===== src/rtl/seq_divider_fx.sv =====
// seq_divider_fx: multi-cycle restoring divider producing a fixed-point
// quotient (a * 2^FRAC) / b with FRAC fraction bits.
// Supports unsigned and two's-complement operands.
// Reports divide-by-zero, and saturates the quotient when it does not fit.
// Uses a start/busy/done handshake. Results hold until the next accepted start.
module seq_divider_fx #(
  parameter int WIDTH = 10,
  parameter int FRAC  = 4
) (
  input  logic             clk,
  input  logic             rst,
  input  logic             start,
  input  logic             signed_mode,
  input  logic [WIDTH-1:0] a_in,
  input  logic [WIDTH-1:0] b_in,
  output logic             busy,
  output logic             done,
  output logic [WIDTH-1:0] quotient,
  output logic [WIDTH-1:0] remainder,
  output logic             ovf,
  output logic             dvz
);

  localparam int N  = WIDTH + FRAC;
  localparam int CW = $clog2(N + 1);

  localparam logic [N:0] ONE  = (N+1)'(1);
  localparam logic [N:0] ULIM = (ONE << WIDTH) - ONE;
  localparam logic [N:0] PLIM = (ONE << (WIDTH - 1)) - ONE;
  localparam logic [N:0] NLIM = ONE << (WIDTH - 1);

  typedef enum logic [2:0] {IDLE, LOAD, CALC, FIX, DONE} state_t;

  state_t           state, next_state;
  logic             sm_r;
  logic [WIDTH-1:0] a_r, b_r;
  logic [N-1:0]     q_r;
  logic [WIDTH-1:0] acc_r;
  logic [CW-1:0]    cnt;

  logic             accept, last_iter;
  logic             a_neg, b_neg, neg;
  logic [WIDTH-1:0] a_mag, b_mag;
  logic [WIDTH:0]   acc_sh;
  logic [N-1:0]     q_sh;
  logic             ge;
  logic [WIDTH-1:0] trial;
  logic [N:0]       q_ext;
  logic [WIDTH-1:0] q_fix, r_fix;
  logic             ovf_fix;

  assign accept    = start && (state == IDLE || state == DONE);
  assign last_iter = (cnt == CW'(N - 1));

  // State register; reset abandons any operation in flight
  always_ff @(posedge clk or posedge rst) begin
    if (rst) state <= IDLE;
    else     state <= next_state;
  end

  // Next-state decode plus the busy/done flags, which depend only on the state
  always_comb begin
    next_state = state;
    busy       = 1'b0;
    done       = 1'b0;
    case (state)
      IDLE: if (start) next_state = LOAD;
      LOAD: begin
        busy       = 1'b1;
        next_state = (b_mag == '0) ? DONE : CALC;
      end
      CALC: begin
        busy = 1'b1;
        if (last_iter) next_state = FIX;
      end
      FIX: begin
        busy       = 1'b1;
        next_state = DONE;
      end
      DONE: begin
        done       = 1'b1;
        next_state = start ? LOAD : IDLE;
      end
      default: next_state = IDLE;
    endcase
  end

  // Operand magnitudes and signs taken from the latched operands
  always_comb begin
    a_neg = sm_r & a_r[WIDTH-1];
    b_neg = sm_r & b_r[WIDTH-1];
    neg   = a_neg ^ b_neg;
    a_mag = a_neg ? -a_r : a_r;
    b_mag = b_neg ? -b_r : b_r;
  end

  // One restoring step: shift {A,Q} left, then subtract |b| if it fits.
  // The restored partial remainder is always below |b|, so it fits in WIDTH bits.
  // That also lets the low WIDTH bits of the subtraction stand in for the full difference.
  always_comb begin
    acc_sh = {acc_r, q_r[N-1]};
    q_sh   = {q_r[N-2:0], 1'b0};
    ge     = (acc_sh >= {1'b0, b_mag});
    trial  = acc_sh[WIDTH-1:0] - b_mag;
  end

  // Sign restoration and saturation of the raw magnitude quotient
  always_comb begin
    q_ext   = {1'b0, q_r};
    ovf_fix = 1'b0;
    q_fix   = q_r[WIDTH-1:0];
    if (!sm_r) begin
      if (q_ext > ULIM) begin
        ovf_fix = 1'b1;
        q_fix   = '1;
      end
    end else if (!neg) begin
      if (q_ext > PLIM) begin
        ovf_fix = 1'b1;
        q_fix   = {1'b0, {(WIDTH-1){1'b1}}};
      end
    end else begin
      if (q_ext > NLIM) begin
        ovf_fix = 1'b1;
        q_fix   = {1'b1, {(WIDTH-1){1'b0}}};
      end else begin
        q_fix = -q_r[WIDTH-1:0];
      end
    end
    r_fix = a_neg ? -acc_r : acc_r;
  end

  // Operand capture, iteration registers and result registers
  always_ff @(posedge clk or posedge rst) begin
    if (rst) begin
      sm_r      <= 1'b0;
      a_r       <= '0;
      b_r       <= '0;
      q_r       <= '0;
      acc_r     <= '0;
      cnt       <= '0;
      quotient  <= '0;
      remainder <= '0;
      ovf       <= 1'b0;
      dvz       <= 1'b0;
    end else begin
      if (accept) begin
        sm_r <= signed_mode;
        a_r  <= a_in;
        b_r  <= b_in;
        ovf  <= 1'b0;
        dvz  <= 1'b0;
      end
      case (state)
        LOAD: begin
          if (b_mag == '0) begin
            dvz       <= 1'b1;
            quotient  <= '0;
            remainder <= '0;
          end else begin
            q_r   <= N'(a_mag) << FRAC;
            acc_r <= '0;
            cnt   <= '0;
          end
        end
        CALC: begin
          if (ge) begin
            acc_r <= trial;
            q_r   <= {q_sh[N-1:1], 1'b1};
          end else begin
            acc_r <= acc_sh[WIDTH-1:0];
            q_r   <= q_sh;
          end
          cnt <= cnt + CW'(1);
        end
        FIX: begin
          quotient  <= q_fix;
          remainder <= r_fix;
          ovf       <= ovf_fix;
        end
        default: ;
      endcase
    end
  end

endmodule


===== config.mk =====
export PLATFORM = ihp-sg13g2
export DESIGN_NAME = seq_divider_fx
export DESIGN_NICKNAME = d
export VERILOG_FILES = /design/src/rtl/seq_divider_fx.sv
export SDC_FILE = /design/constraint.sdc
export NUM_CORES = 1
export LEC_CHECK = 0
export BUFFER_PORTS_ARGS = -buffer_cell sg13g2_buf_2
export CORE_MARGIN = 20
export CORE_UTILIZATION = 60
export CTS_CLUSTER_SIZE = 4
export DETAILED_ROUTE_END_ITERATION = 6
export GPL_TIMING_DRIVEN = 0
export PLACE_DENSITY = 0.94
export SKIP_LAST_GASP = 1
export SYNTH_ARGS = -nofsm -noshare
export SYNTH_HDL_FRONTEND = slang
export SYNTH_SLANG_ARGS = --single-unit

===== constraint.sdc =====
create_clock -name clk -period 2.1 [get_ports clk]
set_input_delay 0.42 -clock clk [delete_from_list [all_inputs] [get_ports clk]]
set_output_delay 0.42 -clock clk [all_outputs]
set_load 0.02 [all_outputs]

==> load_flow_metrics.sql, run 1 <==
INSERT INTO impl_metrics (metric_group, metric, value, unit) VALUES
('setup_path', 'critPathLaunchType', 'register', ''),
('synthesis', 'ys_top_cells_by_area', 'dfrbpq_1 (42%), o21ai_1 (6.8%), nand2_1 (5.5%)', ''),
('grt', 'grt_antenna_before_repair', '0', ''),
('cts', 'cts_num_sinks', '74', ''),
('floorplanning', 'io_pins', '48', ''),
('synthesis', 'post_synth_most_frequent_cells', 'dfrbpq_1 (74), nand2_1 (65), o21ai_1 (65)', ''),
('worst_hold_path', 'worst_hold_class', 'input port to register', ''),
('timing', 'setup_viol_count_final', '0', ''),
('grt', 'first_pass_grt_wire_length', '29.24', 'mm'),
('timing', 'hold_violations', '0', ''),
('layout', 'synthesis_to_finish_area_growth', '18.67', '%'),
('setup_path', 'worst_r2r_endpoint', 'acc_r[0]', ''),
('placement', 'detailedPlace.worstSlack', '-0.6500', 'ns'),
('placement', 'dp_hpwl', '13.61', 'mm'),
('routing', 'drt_iter0_markers', '424', ''),
('layout', 'area_of_all_placed_cells_without_fillers', '0.01023', 'mm2'),
('floorplanning', 'row_count', '31', ''),
('routing', 'route.antenna.remaining_nets', '0', ''),
('timing', 'worst_slew_margin_rel', '85.67', '%'),
('timing', 'setup_tns_final', '0', 'ns'),
('setup_path', 'path_max_fanout', '8', ''),
('worst_hold_path', 'holdPathEnd', 'b_r[6]', ''),
('floorplanning', 'tap_cells', '0', ''),
('timing', 'fin_ws', '0.0005673', 'ns'),
('cts', 'cts.reportedPaths.clkPinSlew', '0.04', 'ns'),
('synthesis', 'synth_top_flop_cell', 'dfrbpq_1', ''),
('placement', 'port_buffers', '47', ''),
('status', 'run_status', 'complete, but fails checks', ''),
('power_and_ir_drop', 'static-leakage-power', '319.1', 'nW'),
('setup_path', 'critical_path_at', '2.31', 'ns'),
('cts', 'tritoncts', 'built', ''),
('timing', 'clock.fmax', '476.3', 'MHz'),
('worst_hold_path', 'worstHoldPathCells', '2', ''),
('routing', 'routed_wirelength', '18.74', 'mm'),
('setup_path', 'crit_type', 'register to register', ''),
('layout', 'layout.area.seq', '0.003631', 'mm2'),
('timing', 'fanout_violations', '1', ''),
('synthesis', 'synth.largest_area_cell', 'dfrbpq_1', ''),
('layout', 'final_nets', '741', ''),
('grt', 'via_count_of_the_first_global_routing_pass', '4521', ''),
('synthesis', 'synth.ff_latch_count', '74', ''),
('cts', 'ctsLongestPathBuffers', '2', ''),
('timing', 'grt_setup_unrepaired', 'true', ''),
('cts', 'numCtsBuffers', '17', ''),
('setup_path', 'worst-endpoint-required', '2.31', 'ns'),
('timing', 'timing_worst_slew_pin_value', '0.3593', 'ns'),
('setup_path', 'regToRegSetupSlack', '0.0006', 'ns'),
('status', 'violated_checks', 'max-fanout violations', ''),
('floorplanning', 'start_util', '61.56', '%'),
('synthesis', 'synth_seq_area_share', '42.05', '%'),
('setup_path', 'timing.critical_path.to_type', 'register', ''),
('routing', 'wl_per_cell', '25.98', 'um'),
('grt', 'maximum_number_of_pins_on_one_net_before_global_route_repair', '17', ''),
('timing', 'fin_worst_skew', '0.004464', 'ns'),
('floorplanning', 'die_w', '159.9', 'um'),
('grt', 'globalRouteTotalUtil', '9.794', '%'),
('synthesis', 'synth_cells', '581', ''),
('cts', 'insertion_delay', '0.33', 'ns'),
('synthesis', 'yosysTopAreaCellShare', '42.05', '%'),
('power_and_ir_drop', 'pwr_density_cell', '801.6', 'mW/mm2'),
('placement', 'gp_congestion', '0.4820', ''),
('power_and_ir_drop', 'peakVddDrop', '15.60', 'mV'),
('routing', 'remaining_drc_errors', '0', ''),
('cts', 'clock_tree.root_cell', 'buf_4', ''),
('synthesis', 'synth_nets', '605', ''),
('setup_path', 'regToRegStartpoint', 'b_r[9]', ''),
('layout', 'multiInputGateArea', '0.004322', 'mm2'),
('synthesis', 'syn_area', '0.008622', 'mm2'),
('placement', 'dpl_cell_area', '0.009368', 'mm2'),
('layout', 'post_route_cells_drive_above_1_share', '14.70', '%'),
('floorplanning', 'die-area', '0.02556', 'mm2');
-- through the flow --
step	hold slack [ns]	std cells	power [mW]	utilization, %
6_report	0.2753	721	8.202	73.05
5_1_grt	0.2426	721	8.641	73.05
4_1_cts	0.2585	710	7.816	71.45
3_5_place_dp	0.2770	672	6.594	66.89
3_3_place_gp	0.2730	628	6.262	64.61
2_1_floorplan	0.2717	581	5.632	-
-- state kept, by name (all words and copies together) (netlist names) --
signal     flops
a_r           10
acc_r         10
b_r           10
cnt            4
dvz            1
ovf            1
q_r           14
quotient      10
remainder     10
sm_r           1
state          3
-- metal layers --
layer / vias to the layer above / global-route usage, % / routed length, um
Metal1: 2336 / - / -
Metal2: 2247 / 25.82 / 9311
Metal4: 9 / 0.1063 / 1483
Metal3: 292 / 14.62 / 7839
Metal5: - / 0 / 102
-- kinds of logic (layout without fill, tap and decap cells) --
| family | Yosys count | count (layout) | synth area share (%) |
|---|---|---|---|
| xor gates and xnor gates | 29 | 29 | 4.882 |
| and+or+nand+nor | 233 | 233 | 23.28 |
| buffers and inverters | 85 | 225 | 8.460 |
| muxes | 23 | 23 | 4.840 |
| DFF | 74 | 74 | 42.05 |
| AOI/OAI and AO/OA | 137 | 137 | 16.49 |
-- cell type report --
class | count | area share, %
Multi-Input combinational cell | 422 | 42.24
Sequential cell | 74 | 35.48
Timing Repair Buffer | 120 | 11.72
Buffer | 48 | 4.593
Clock buffer | 17 | 3.830
Inverter | 34 | 1.809
Clock inverter | 6 | 0.3192
-- worst max path at each step --
| stage | startpoint | endpoint | slack [ns] | depth (start not counted) |
|---|---|---|---|---|
| after global placement | rst | remainder[7] | -0.28 | 2 |
| after detailed placement | b_r[0] | acc_r[0] | -0.65 | 16 |
| after floorplan | rst | a_r[0] | 0.18 | 1 |
| after CTS | b_r[0] | acc_r[0] | 0.009 | 16 |
| final | b_r[9] | acc_r[0] | 0.0006 | 17 |
| after global routing | b_r[9] | acc_r[0] | -0.13 | 17 |
-- where the power goes --
group	switching, mW	internal, mW	total [mW]
Combinational	2.31	1.88	4.19
Sequential	0.301	2.74	3.04
Clock	0.382	0.582	0.965
Total	3.00	5.20	8.20
-- timing repair --
action                     CTS  global route
setup endpoints to repair   30            27
setup buffers               15            14
pin swaps                   13            18
hold buffers                 0             0
cloned                       0             0
resized for setup           20            19
-- cell usage in the layout (no fill, tap or decap), types with 4 or more instances in the layout --
cell type  instances
buf_2             57
nand2_1           64
nand3b_1           6
nand3_1           30
and2_1            11
nor4_1             5
a221oi_1          16
mux2_1            23
xnor2_1           22
or4_1              4
nor2b_1            5
a21oi_1           23
buf_8             21
xor2_1             7
nor3_1            12
buf_1             95
buf_4              6
a22oi_1           11
dfrbpq_1          71
o21ai_1           65
or2_1              5
nand4_1           13
inv_1             40
nand2b_1           6
nor2_1            56
a21o_1            20
buf_16             6
-- worst max-delay path: stages, from the launching register on --
cell and delay [ns]:
dfrbpq_2 0.19, buf_8 0.07, nand2_2 0.07, buf_8 0.09
buf_8 0.08, o21ai_1 0.14, and3_2 0.21, nor2_2 0.04
a221oi_1 0.23, a22oi_1 0.14, buf_4 0.11, o21ai_1 0.13
buf_8 0.11, buf_16 0.07, buf_16 0.06, buf_16 0.06
nand4_1 0.10, nand4_1 0.06
No activity file was read; power rests on OpenSTA's default activity.
==> run 2, diff against run 1 <==
--- a/config.mk
+++ b/config.mk
@@ -5,9 +5,10 @@
 export SDC_FILE = /design/constraint.sdc
 export NUM_CORES = 1
 export LEC_CHECK = 0
+export ABC_AREA = 1
 export BUFFER_PORTS_ARGS = -buffer_cell sg13g2_buf_2
 export CORE_MARGIN = 20
-export CORE_UTILIZATION = 60
+export CORE_UTILIZATION = 59
 export CTS_CLUSTER_SIZE = 4
 export DETAILED_ROUTE_END_ITERATION = 6
 export GPL_TIMING_DRIVEN = 0
==> run 2 against run 1 <==
Via count shrank 13%. The flow still finishes with violations (max-fanout violations). Clock power shrank 0.7%. Sequential power grew 2%. Critical endpoint is now acc_r[9]. Count of clock-buffer cells in the layout is the same. Flip-flop and latch count is the same.
==> load_flow_metrics.sql, run 2 <==
INSERT INTO impl_metrics (metric_group, metric, value, unit) VALUES
('timing', 'fin_ws', '0.05099', 'ns'),
('power_and_ir_drop', 'clkPwrFrac', '13.0', '%'),
('status', 'run_status', 'complete, but fails checks', ''),
('routing', 'firstDrtPassIters', '4', ''),
('layout', 'synthesis_to_finish_area_growth', '17.42', '%'),
('setup_path', 'timing.critical_path.to_type', 'register', ''),
('routing', 'vias', '4266', ''),
('layout', 'area_of_all_placed_cells_without_fillers', '0.009097', 'mm2'),
('routing', 'wl_per_cell', '23.33', 'um'),
('routing', 'routed_wirelength', '15.70', 'mm'),
('timing', 'fanout_violations', '1', ''),
('cts', 'numCtsBuffers', '17', ''),
('setup_path', 'path_max_fanout', '8', ''),
('timing', 'timing_worst_slew_pin_value', '0.6047', 'ns'),
('synthesis', 'synth_nets', '571', ''),
('setup_path', 'crit_type', 'register to register', ''),
('timing', 'fin_worst_skew', '0.005272', 'ns'),
('timing', 'setup_viol_count_final', '0', ''),
('synthesis', 'syn_area', '0.007747', 'mm2'),
('synthesis', 'synth.distinct_cells', '33', ''),
('grt', 'grt_antenna_before_repair', '0', ''),
('placement', 'port_buffers', '47', ''),
('setup_path', 'worst-endpoint-required', '2.31', 'ns'),
('floorplanning', 'tap_cells', '0', ''),
('layout', 'post_route_cells_drive_above_1_share', '16.05', '%'),
('layout', 'largest_register_ffs', '14', ''),
('placement', 'dp_hpwl', '12.15', 'mm'),
('grt', 'total_overflow_reported_by_the_global_router', '0', ''),
('status', 'violated_checks', 'max-fanout violations', ''),
('setup_path', 'critical_path_at', '2.26', 'ns'),
('floorplanning', 'io_pins', '48', ''),
('timing', 'fin_crit_sh', '97.57', '%'),
('synthesis', 'synth.largest_area_cell', 'dfrbpq_1', ''),
('floorplanning', 'die-area', '0.02390', 'mm2'),
('power_and_ir_drop', 'static-leakage-power', '271.8', 'nW'),
('floorplanning', 'die_height', '154.6', 'um'),
('cts', 'cts_num_sinks', '74', ''),
('power_and_ir_drop', 'design_internal_power', '4.730', 'mW'),
('timing', 'setup_tns_final', '0', 'ns'),
('flow_run', 'max_cap_violations', '0', ''),
('synthesis', 'synth_top_flop_cell', 'dfrbpq_1', ''),
('layout', 'fin_util', '72.65', '%'),
('cts', 'ctsLongestPathBuffers', '2', ''),
('routing', 'vias_per_cell', '6.339', ''),
('setup_path', 'critPathLaunchType', 'register', ''),
('cts', 'clock_tree.root_cell', 'buf_4', ''),
('layout', 'num_antenna_cells', '0', ''),
('cts', 'tritoncts', 'built', ''),
('synthesis', 'synth-warning-count', '1', ''),
('worst_hold_path', 'worst_hold_class', 'input port to register', ''),
('power_and_ir_drop', 'combinationalPowerShare', '44.8', '%'),
('timing', 'period_needed', '2.049', 'ns'),
('routing', 'route.antenna.remaining_nets', '0', ''),
('grt', 'gr-usage-metal3', '13.82', '%'),
('grt', 'gr-usage-metal4', '0.2314', '%'),
('floorplanning', 'row_count', '29', ''),
('floorplanning', 'start_util', '61.87', '%'),
('layout', 'fill_cells', '583', ''),
('synthesis', 'synth_seq_area_share', '46.79', '%'),
('timing', 'hold_violations', '0', ''),
('setup_path', 'critical-path-max-stage-delay', '0.21', 'ns'),
('synthesis', 'ys_top_cells_by_area', 'dfrbpq_1 (47%), o21ai_1 (8.1%), nand2_1 (7.8%)', ''),
('synthesis', 'synth_cells', '547', ''),
('placement', 'dpl_cell_area', '0.008406', 'mm2'),
('layout', 'final_nets', '693', ''),
('cts', 'cts_hold_buf', '0', ''),
('grt', 'maximum_number_of_pins_on_one_net_before_global_route_repair', '17', ''),
('synthesis', 'post-synth-top-count-cell', 'nand2_1', ''),
('layout', 'layout.cells.most_common_list', 'nand2_1 (81), inv_1 (74), o21ai_1 (69), dfrbpq_1 (69), buf_1 (67)', ''),
('grt', 'busiest_layer', 'Metal2', ''),
('grt', 'via_count_of_the_first_global_routing_pass', '3935', ''),
('cts', 'htree_num_levels', '4', ''),
('floorplanning', 'die_w', '154.6', 'um'),
('routing', 'remaining_drc_errors', '0', ''),
('grt', 'first_pass_grt_wire_length', '24.42', 'mm'),
('power_and_ir_drop', 'switchingPower', '2.619', 'mW'),
('power_and_ir_drop', 'pwr_density_cell', '807.9', 'mW/mm2'),
('timing', 'grt_setup_unrepaired', 'true', ''),
('synthesis', 'post_synth_most_frequent_cells', 'nand2_1 (83), dfrbpq_1 (74), o21ai_1 (69)', ''),
('placement', 'detailedPlace.worstSlack', '-0.3576', 'ns'),
('floorplanning', 'design.core.area', '0.01252', 'mm2'),
('timing', 'clock.fmax', '488.0', 'MHz'),
('placement', 'gp_congestion', '0.5098', ''),
('grt', 'globalRouteTotalUtil', '8.963', '%'),
('power_and_ir_drop', 'netSwitchingFraction', '35.64', '%'),
('cts', 'insertion_delay', '0.34', 'ns'),
('cts', 'cts.reportedPaths.clkPinSlew', '0.03', 'ns'),
('setup_path', 'crit_path_cell_chain', 'buf_16, nand2_2, a21oi_2, xnor2_1, nand2_2, nand2_2, nand3_1, nand3_1, nand3_1, nand2_1, nand3_1, nand2_2, nand3_1, nand2_2, buf_8, buf_8, buf_16, buf_4, o21ai_1, o21ai_1', ''),
('routing', 'drt_iter0_markers', '259', ''),
('grt', 'gr-usage-metal2', '22.93', '%'),
('power_and_ir_drop', 'peakVddDrop', '13.22', 'mV'),
('synthesis', 'synth.ff_latch_count', '74', ''),
('timing', 'timing_max_transition_violations_final', '0', ''),
('synthesis', 'yosysTopAreaCellShare', '46.79', '%'),
('setup_path', 'critical_path.slowest_cell', 'dfrbpq_2', ''),
('power_and_ir_drop', 'post-layout-total-power', '7.349', 'mW'),
('layout', 'mostFrequentLayoutCell', 'nand2_1', ''),
('timing', 'worst_slew_margin_rel', '75.88', '%'),
('synthesis', 'syn_area_per_cell', '14.16', 'um2'),
('layout', 'top_register', 'q_r', ''),
('power_and_ir_drop', 'reg_power_share', '42.1', '%');
[run 2: changes by cell type after synthesis, sizes merged, moves of 6 or more]
cell | previous run | this run
a21o | 20 | 5
a21oi | 25 | 53
a221oi | 16 | 1
and2 | 11 | 1
buf | 51 | 23
inv | 34 | 74
mux2 | 23 | 2
nand2 | 66 | 88
nand2b | 6 | 12
nand3 | 30 | 39
nand4 | 13 | 6
nor2 | 59 | 52
nor3 | 15 | 6
[run 2: worst paths after layout]
check                                    end  slack [ns]  cells after the start         start
worst max register to register      acc_r[9]        0.05                     20          sm_r
min in group asynchronous           acc_r[0]        0.58                      3           rst
worst min-delay path                  a_r[6]        0.26                      3       a_in[6]
worst max-delay path                acc_r[9]        0.05                     20          sm_r
max in group asynchronous        quotient[1]        1.10                      5           rst
worst min register to register  remainder[2]        0.30                      2  remainder[2]
[run 2: repair_timing]
item | 4_1_cts | 5_1_grt
setup buffers | 4 | 22
endpoints found under the setup margin | 19 | 20
resized for setup | 10 | 13
pin swaps | 1 | 7
[run 2: cell type report]
class	instances	area [um2]	area share, %
clock inverters	6	32.66	0.3590
clock buffers	17	391.9	4.308
inverters	74	428.2	4.707
flip-flops and latches	74	3634	39.95
plain buffers	22	230.4	2.533
multi-input cells	376	3476	38.21
repair buffers	104	903.6	9.932
[run 2: power groups by stage]
stage | clock network, mW | logic [mW] | registers, mW
2_1_floorplan | 0 | 2.13 | 3.12
3_3_place_gp | 0 | 2.73 | 3.07
3_5_place_dp | 0 | 2.97 | 3.10
4_1_cts | 0.974 | 3.05 | 3.09
5_1_grt | 1.03 | 3.61 | 3.15
6_report | 0.958 | 3.29 | 3.10
[run 2: critical path, delay by kind of cell, from the launching register on]
family / cells / cell delay (ns)
simple gates: 11 / 0.90
compound gates: 3 / 0.26
flops: 1 / 0.21
buf+inv: 5 / 0.41
xor+xnor: 1 / 0.15
[run 2: metrics by stage]
| stage | cells | hold WS [ns] |
|---|---|---|
| floorplan | 547 | 0.2816 |
| global placement | 594 | 0.2829 |
| detailed placement | 626 | 0.2883 |
| CTS | 653 | 0.2389 |
| global route | 673 | 0.2249 |
| finish | 673 | 0.2600 |
[run 2: metal layers]
| metal | wire [um] | up-vias | part of all wire, % |
|---|---|---|---|
| Metal5 | 14 | - | 0.089 |
| Metal4 | 1175 | 2 | 7.5 |
| Metal3 | 6740 | 230 | 43 |
| Metal2 | 7768 | 1931 | 49 |
| Metal1 | - | 2103 | - |
[run 2: logic make-up after synthesis]
| family | after synthesis | synth area share [%] |
|---|---|---|
| simple gates | 211 | 22.44 |
| compound gates | 136 | 16.48 |
| buf+inv | 97 | 8.759 |
| flops | 74 | 46.79 |
| xor+xnor | 27 | 5.059 |
| mux | 2 | 0.4684 |
==> run 3, diff against run 2 <==
--- a/config.mk
+++ b/config.mk
@@ -9,6 +9,7 @@
 export BUFFER_PORTS_ARGS = -buffer_cell sg13g2_buf_2
 export CORE_MARGIN = 20
 export CORE_UTILIZATION = 59
+export CTS_BUF_LIST = sg13g2_buf_4 sg13g2_buf_8 sg13g2_buf_16
 export CTS_CLUSTER_SIZE = 4
 export DETAILED_ROUTE_END_ITERATION = 6
 export GPL_TIMING_DRIVEN = 0
==> run 3 against run 2 <==
The run still ends with max-fanout violations unresolved. Setup slack improved by 0.023 ns. Non-clock buffer count rose by 5. Flip-flop and latch count unchanged. Utilization rose by 3.1 points. Die area unchanged. Clock skew barely moved. Sequential power barely moved. Hold slack got worse by 0.12 ns. Global-route usage is 0.64 points higher.
==> load_flow_metrics.sql, run 3 (synthesized netlist as in run 2, its figures left out) <==
INSERT INTO impl_metrics (metric_group, metric, value, unit) VALUES
('routing', 'metal2_length', '8.077', 'mm'),
('routing', 'routed_wirelength', '16.66', 'mm'),
('timing', 'whs', '0.1350', 'ns'),
('timing', 'fin_worst_skew', '0.004809', 'ns'),
('placement', 'dpl_cell_area', '0.008406', 'mm2'),
('floorplanning', 'tap_cells', '0', ''),
('grt', 'grt_antenna_before_repair', '0', ''),
('setup_path', 'regToRegStartpoint', 'sm_r', ''),
('cts', 'insertion_delay', '0.46', 'ns'),
('timing', 'grt_setup_unrepaired', 'true', ''),
('layout', 'synthesis_to_finish_area_growth', '22.51', '%'),
('power_and_ir_drop', 'reg_power_share', '38.0', '%'),
('cts', 'numCtsBuffers', '17', ''),
('power_and_ir_drop', 'combinationalPowerShare', '41.9', '%'),
('timing', 'setup_viol_count_final', '0', ''),
('floorplanning', 'die-area', '0.02390', 'mm2'),
('cts', 'clock_tree.root_cell', 'buf_4', ''),
('grt', 'maximum_number_of_pins_on_one_net_before_global_route_repair', '17', ''),
('timing', 'fin_crit_sh', '96.45', '%'),
('worst_hold_path', 'worst_hold_class', 'input port to register', ''),
('layout', 'final_nets', '698', ''),
('setup_path', 'worst-endpoint-required', '2.44', 'ns'),
('timing', 'worst_slew_margin_rel', '75.40', '%'),
('grt', 'via_count_of_the_first_global_routing_pass', '4059', ''),
('layout', 'layout.area.seq', '0.003629', 'mm2'),
('setup_path', 'path_max_fanout', '7', ''),
('worst_hold_path', 'hp-start', 'a_in[6]', ''),
('status', 'run_status', 'complete, but fails checks', ''),
('cts', 'ctsLongestPathBuffers', '2', ''),
('setup_path', 'timing.critical_path.max_delay_family', 'simple AND/OR/NAND/NOR gates', ''),
('placement', 'gp_congestion', '0.5098', ''),
('layout', 'num_antenna_cells', '0', ''),
('status', 'violated_checks', 'max-fanout violations', ''),
('floorplanning', 'row_count', '29', ''),
('layout', 'layout.cells.most_common_list', 'nand2_1 (80), inv_1 (74), buf_1 (73)', ''),
('timing', 'timing_worst_slew_pin_value', '0.6169', 'ns'),
('power_and_ir_drop', 'static-leakage-power', '261.5', 'nW'),
('grt', 'total_overflow_reported_by_the_global_router', '0', ''),
('layout', 'largest_register_ffs', '14', ''),
('setup_path', 'critical-path-top-cell-by-count', 'buf_1', ''),
('placement', 'port_buffers', '47', ''),
('setup_path', 'critical-path-max-stage-delay', '0.21', 'ns'),
('setup_path', 'critical_path.slowest_cell', 'dfrbpq_2', ''),
('placement', 'dp_hpwl', '12.15', 'mm'),
('flow_run', 'max_cap_violations', '0', ''),
('routing', 'drt_iter0_markers', '370', ''),
('timing', 'clock.fmax', '493.7', 'MHz'),
('floorplanning', 'die_height', '154.6', 'um'),
('placement', 'detailedPlace.worstSlack', '-0.3576', 'ns'),
('power_and_ir_drop', 'switchingPower', '2.816', 'mW'),
('cts', 'cts_hold_buf', '0', ''),
('placement', 'numPlacedInstances', '626', ''),
('layout', 'top_register', 'q_r', ''),
('layout', 'multiInputGateArea', '0.003480', 'mm2'),
('timing', 'timing_max_transition_violations_final', '0', ''),
('setup_path', 'timing.critical_path.to_type', 'register', ''),
('layout', 'fill_cells', '540', ''),
('layout', 'area_of_all_placed_cells_without_fillers', '0.009491', 'mm2'),
('routing', 'vias', '4407', ''),
('routing', 'remaining_drc_errors', '0', ''),
('layout', 'mostFrequentLayoutCell', 'nand2_1', ''),
('routing', 'dr_wl_metal3', '6.875', 'mm'),
('power_and_ir_drop', 'design_internal_power', '5.352', 'mW'),
('floorplanning', 'start_util', '61.87', '%'),
('routing', 'routed_wire_length_on_metal4', '1.682', 'mm'),
('layout', 'layoutNonFillerInstCount', '678', ''),
('floorplanning', 'io_pins', '48', ''),
('cts', 'tritoncts', 'built', ''),
('routing', 'wl_per_cell', '24.56', 'um'),
('layout', 'post_route_cells_drive_above_1_share', '15.49', '%'),
('setup_path', 'critPathLaunchType', 'register', ''),
('grt', 'first_pass_grt_wire_length', '25.92', 'mm'),
('setup_path', 'crit_start', 'sm_r', ''),
('power_and_ir_drop', 'post-layout-total-power', '8.168', 'mW'),
('routing', 'firstDrtPassIters', '4', ''),
('routing', 'route.antenna.remaining_nets', '0', ''),
('setup_path', 'crit_type', 'register to register', ''),
('power_and_ir_drop', 'clkPwrFrac', '20.1', '%'),
('timing', 'period_needed', '2.026', 'ns'),
('setup_path', 'critical_path_buf_inv_count', '7', ''),
('setup_path', 'critical_path_at', '2.37', 'ns'),
('timing', 'fin_ws', '0.07448', 'ns'),
('floorplanning', 'design.core.area', '0.01252', 'mm2'),
('setup_path', 'crit_path_cell_chain', 'buf_16, nand2_2, a21oi_2, xnor2_1, nand2_2, buf_1, nand2_2, nand3_1, nand3_1, nand3_1, nand2_1, nand3_1, nand2_2, nand3_1, buf_1, buf_1, buf_1, buf_1, buf_1, o21ai_1, o21ai_1', ''),
('cts', 'cts.reportedPaths.clkPinSlew', '0.04', 'ns'),
('timing', 'hold_violations', '0', ''),
('power_and_ir_drop', 'netSwitchingFraction', '34.48', '%'),
('routing', 'vias_per_cell', '6.500', ''),
('grt', 'globalRouteTotalUtil', '9.603', '%'),
('timing', 'fanout_violations', '1', ''),
('power_and_ir_drop', 'peakVddDrop', '15.56', 'mV'),
('cts', 'htree_num_levels', '4', ''),
('floorplanning', 'die_w', '154.6', 'um'),
('cts', 'cts_num_sinks', '74', ''),
('power_and_ir_drop', 'pwr_density_cell', '860.5', 'mW/mm2');
==> run 3: cell types whose count changed in the layout (fill, tap and decap cells not counted) <==
| cell | previous run | this run |
|---|---|---|
| dfrbpq_1 | 69 | 72 |
| dfrbpq_2 | 5 | 2 |
| buf_1 | 67 | 73 |
| inv_4 | 4 | 3 |
| buf_4 | 3 | 2 |
| nand2_1 | 81 | 80 |
| buf_16 | 2 | 19 |
| nand2_2 | 7 | 8 |
| buf_8 | 18 | 1 |
| inv_2 | 2 | 3 |
==> run 3: worst min-delay path: stages <==
cell and delay [ns]:
buf_2 0.06, nor2_1 0.06, a21oi_1 0.03
==> run 3: through the flow <==
| stage | util [%] | setup TNS (ns) |
|---|---|---|
| final | 75.79 | 0 |
| after CTS | 74.80 | 0 |
| after global placement | 65.27 | -19.16 |
| after floorplan | - | 0 |
| after global routing | 75.79 | -0.06127 |
| after detailed placement | 67.13 | -2.721 |
==> run 3: timing repair <==
item / 4_1_cts / 5_1_grt
resized for setup: 11 / 11
pin swaps: 1 / 5
cloned: 0 / 0
setup buffers: 19 / 16
setup endpoints to repair: 17 / 20
==> run 3: power by group through the flow <==
stage | Sequential, mW | Combinational [mW] | Clock (mW)
after detailed placement | 3.10 | 2.97 | 0
after global placement | 3.07 | 2.73 | 0
after floorplan | 3.12 | 2.13 | 0
final | 3.10 | 3.42 | 1.64
after global routing | 3.15 | 3.73 | 1.73
after CTS | 3.09 | 3.15 | 1.66
==> run 3: final timing paths <==
| path | slack [ns] | end | cells after the start |
|---|---|---|---|
| worst max-delay path | 0.07 | acc_r[9] | 21 |
| worst min-delay path | 0.14 | a_r[6] | 3 |
| worst max register to register | 0.07 | acc_r[9] | 21 |
| worst min register to register | 0.30 | remainder[2] | 2 |
| max in group asynchronous | 1.24 | quotient[1] | 5 |
| min in group asynchronous | 0.44 | b_r[9] | 3 |
==> run 3: layer usage <==
layer   vias up  share of wire (%)  track usage (%)
Metal1     2118                  -                -
Metal2     1977                 48            24.67
Metal3      307                 41            14.01
Metal4        5                 10            1.196
Metal5        -               0.11                0
==> run 3: area by class of cell <==
class,instances,area share (%)
Multi-Input combinational cell,376,36.67
Clock inverter,6,0.3441
Inverter,74,4.473
Sequential cell,74,38.23
Clock buffer,17,7.800
Timing Repair Buffer,110,10.30
Buffer,21,2.179
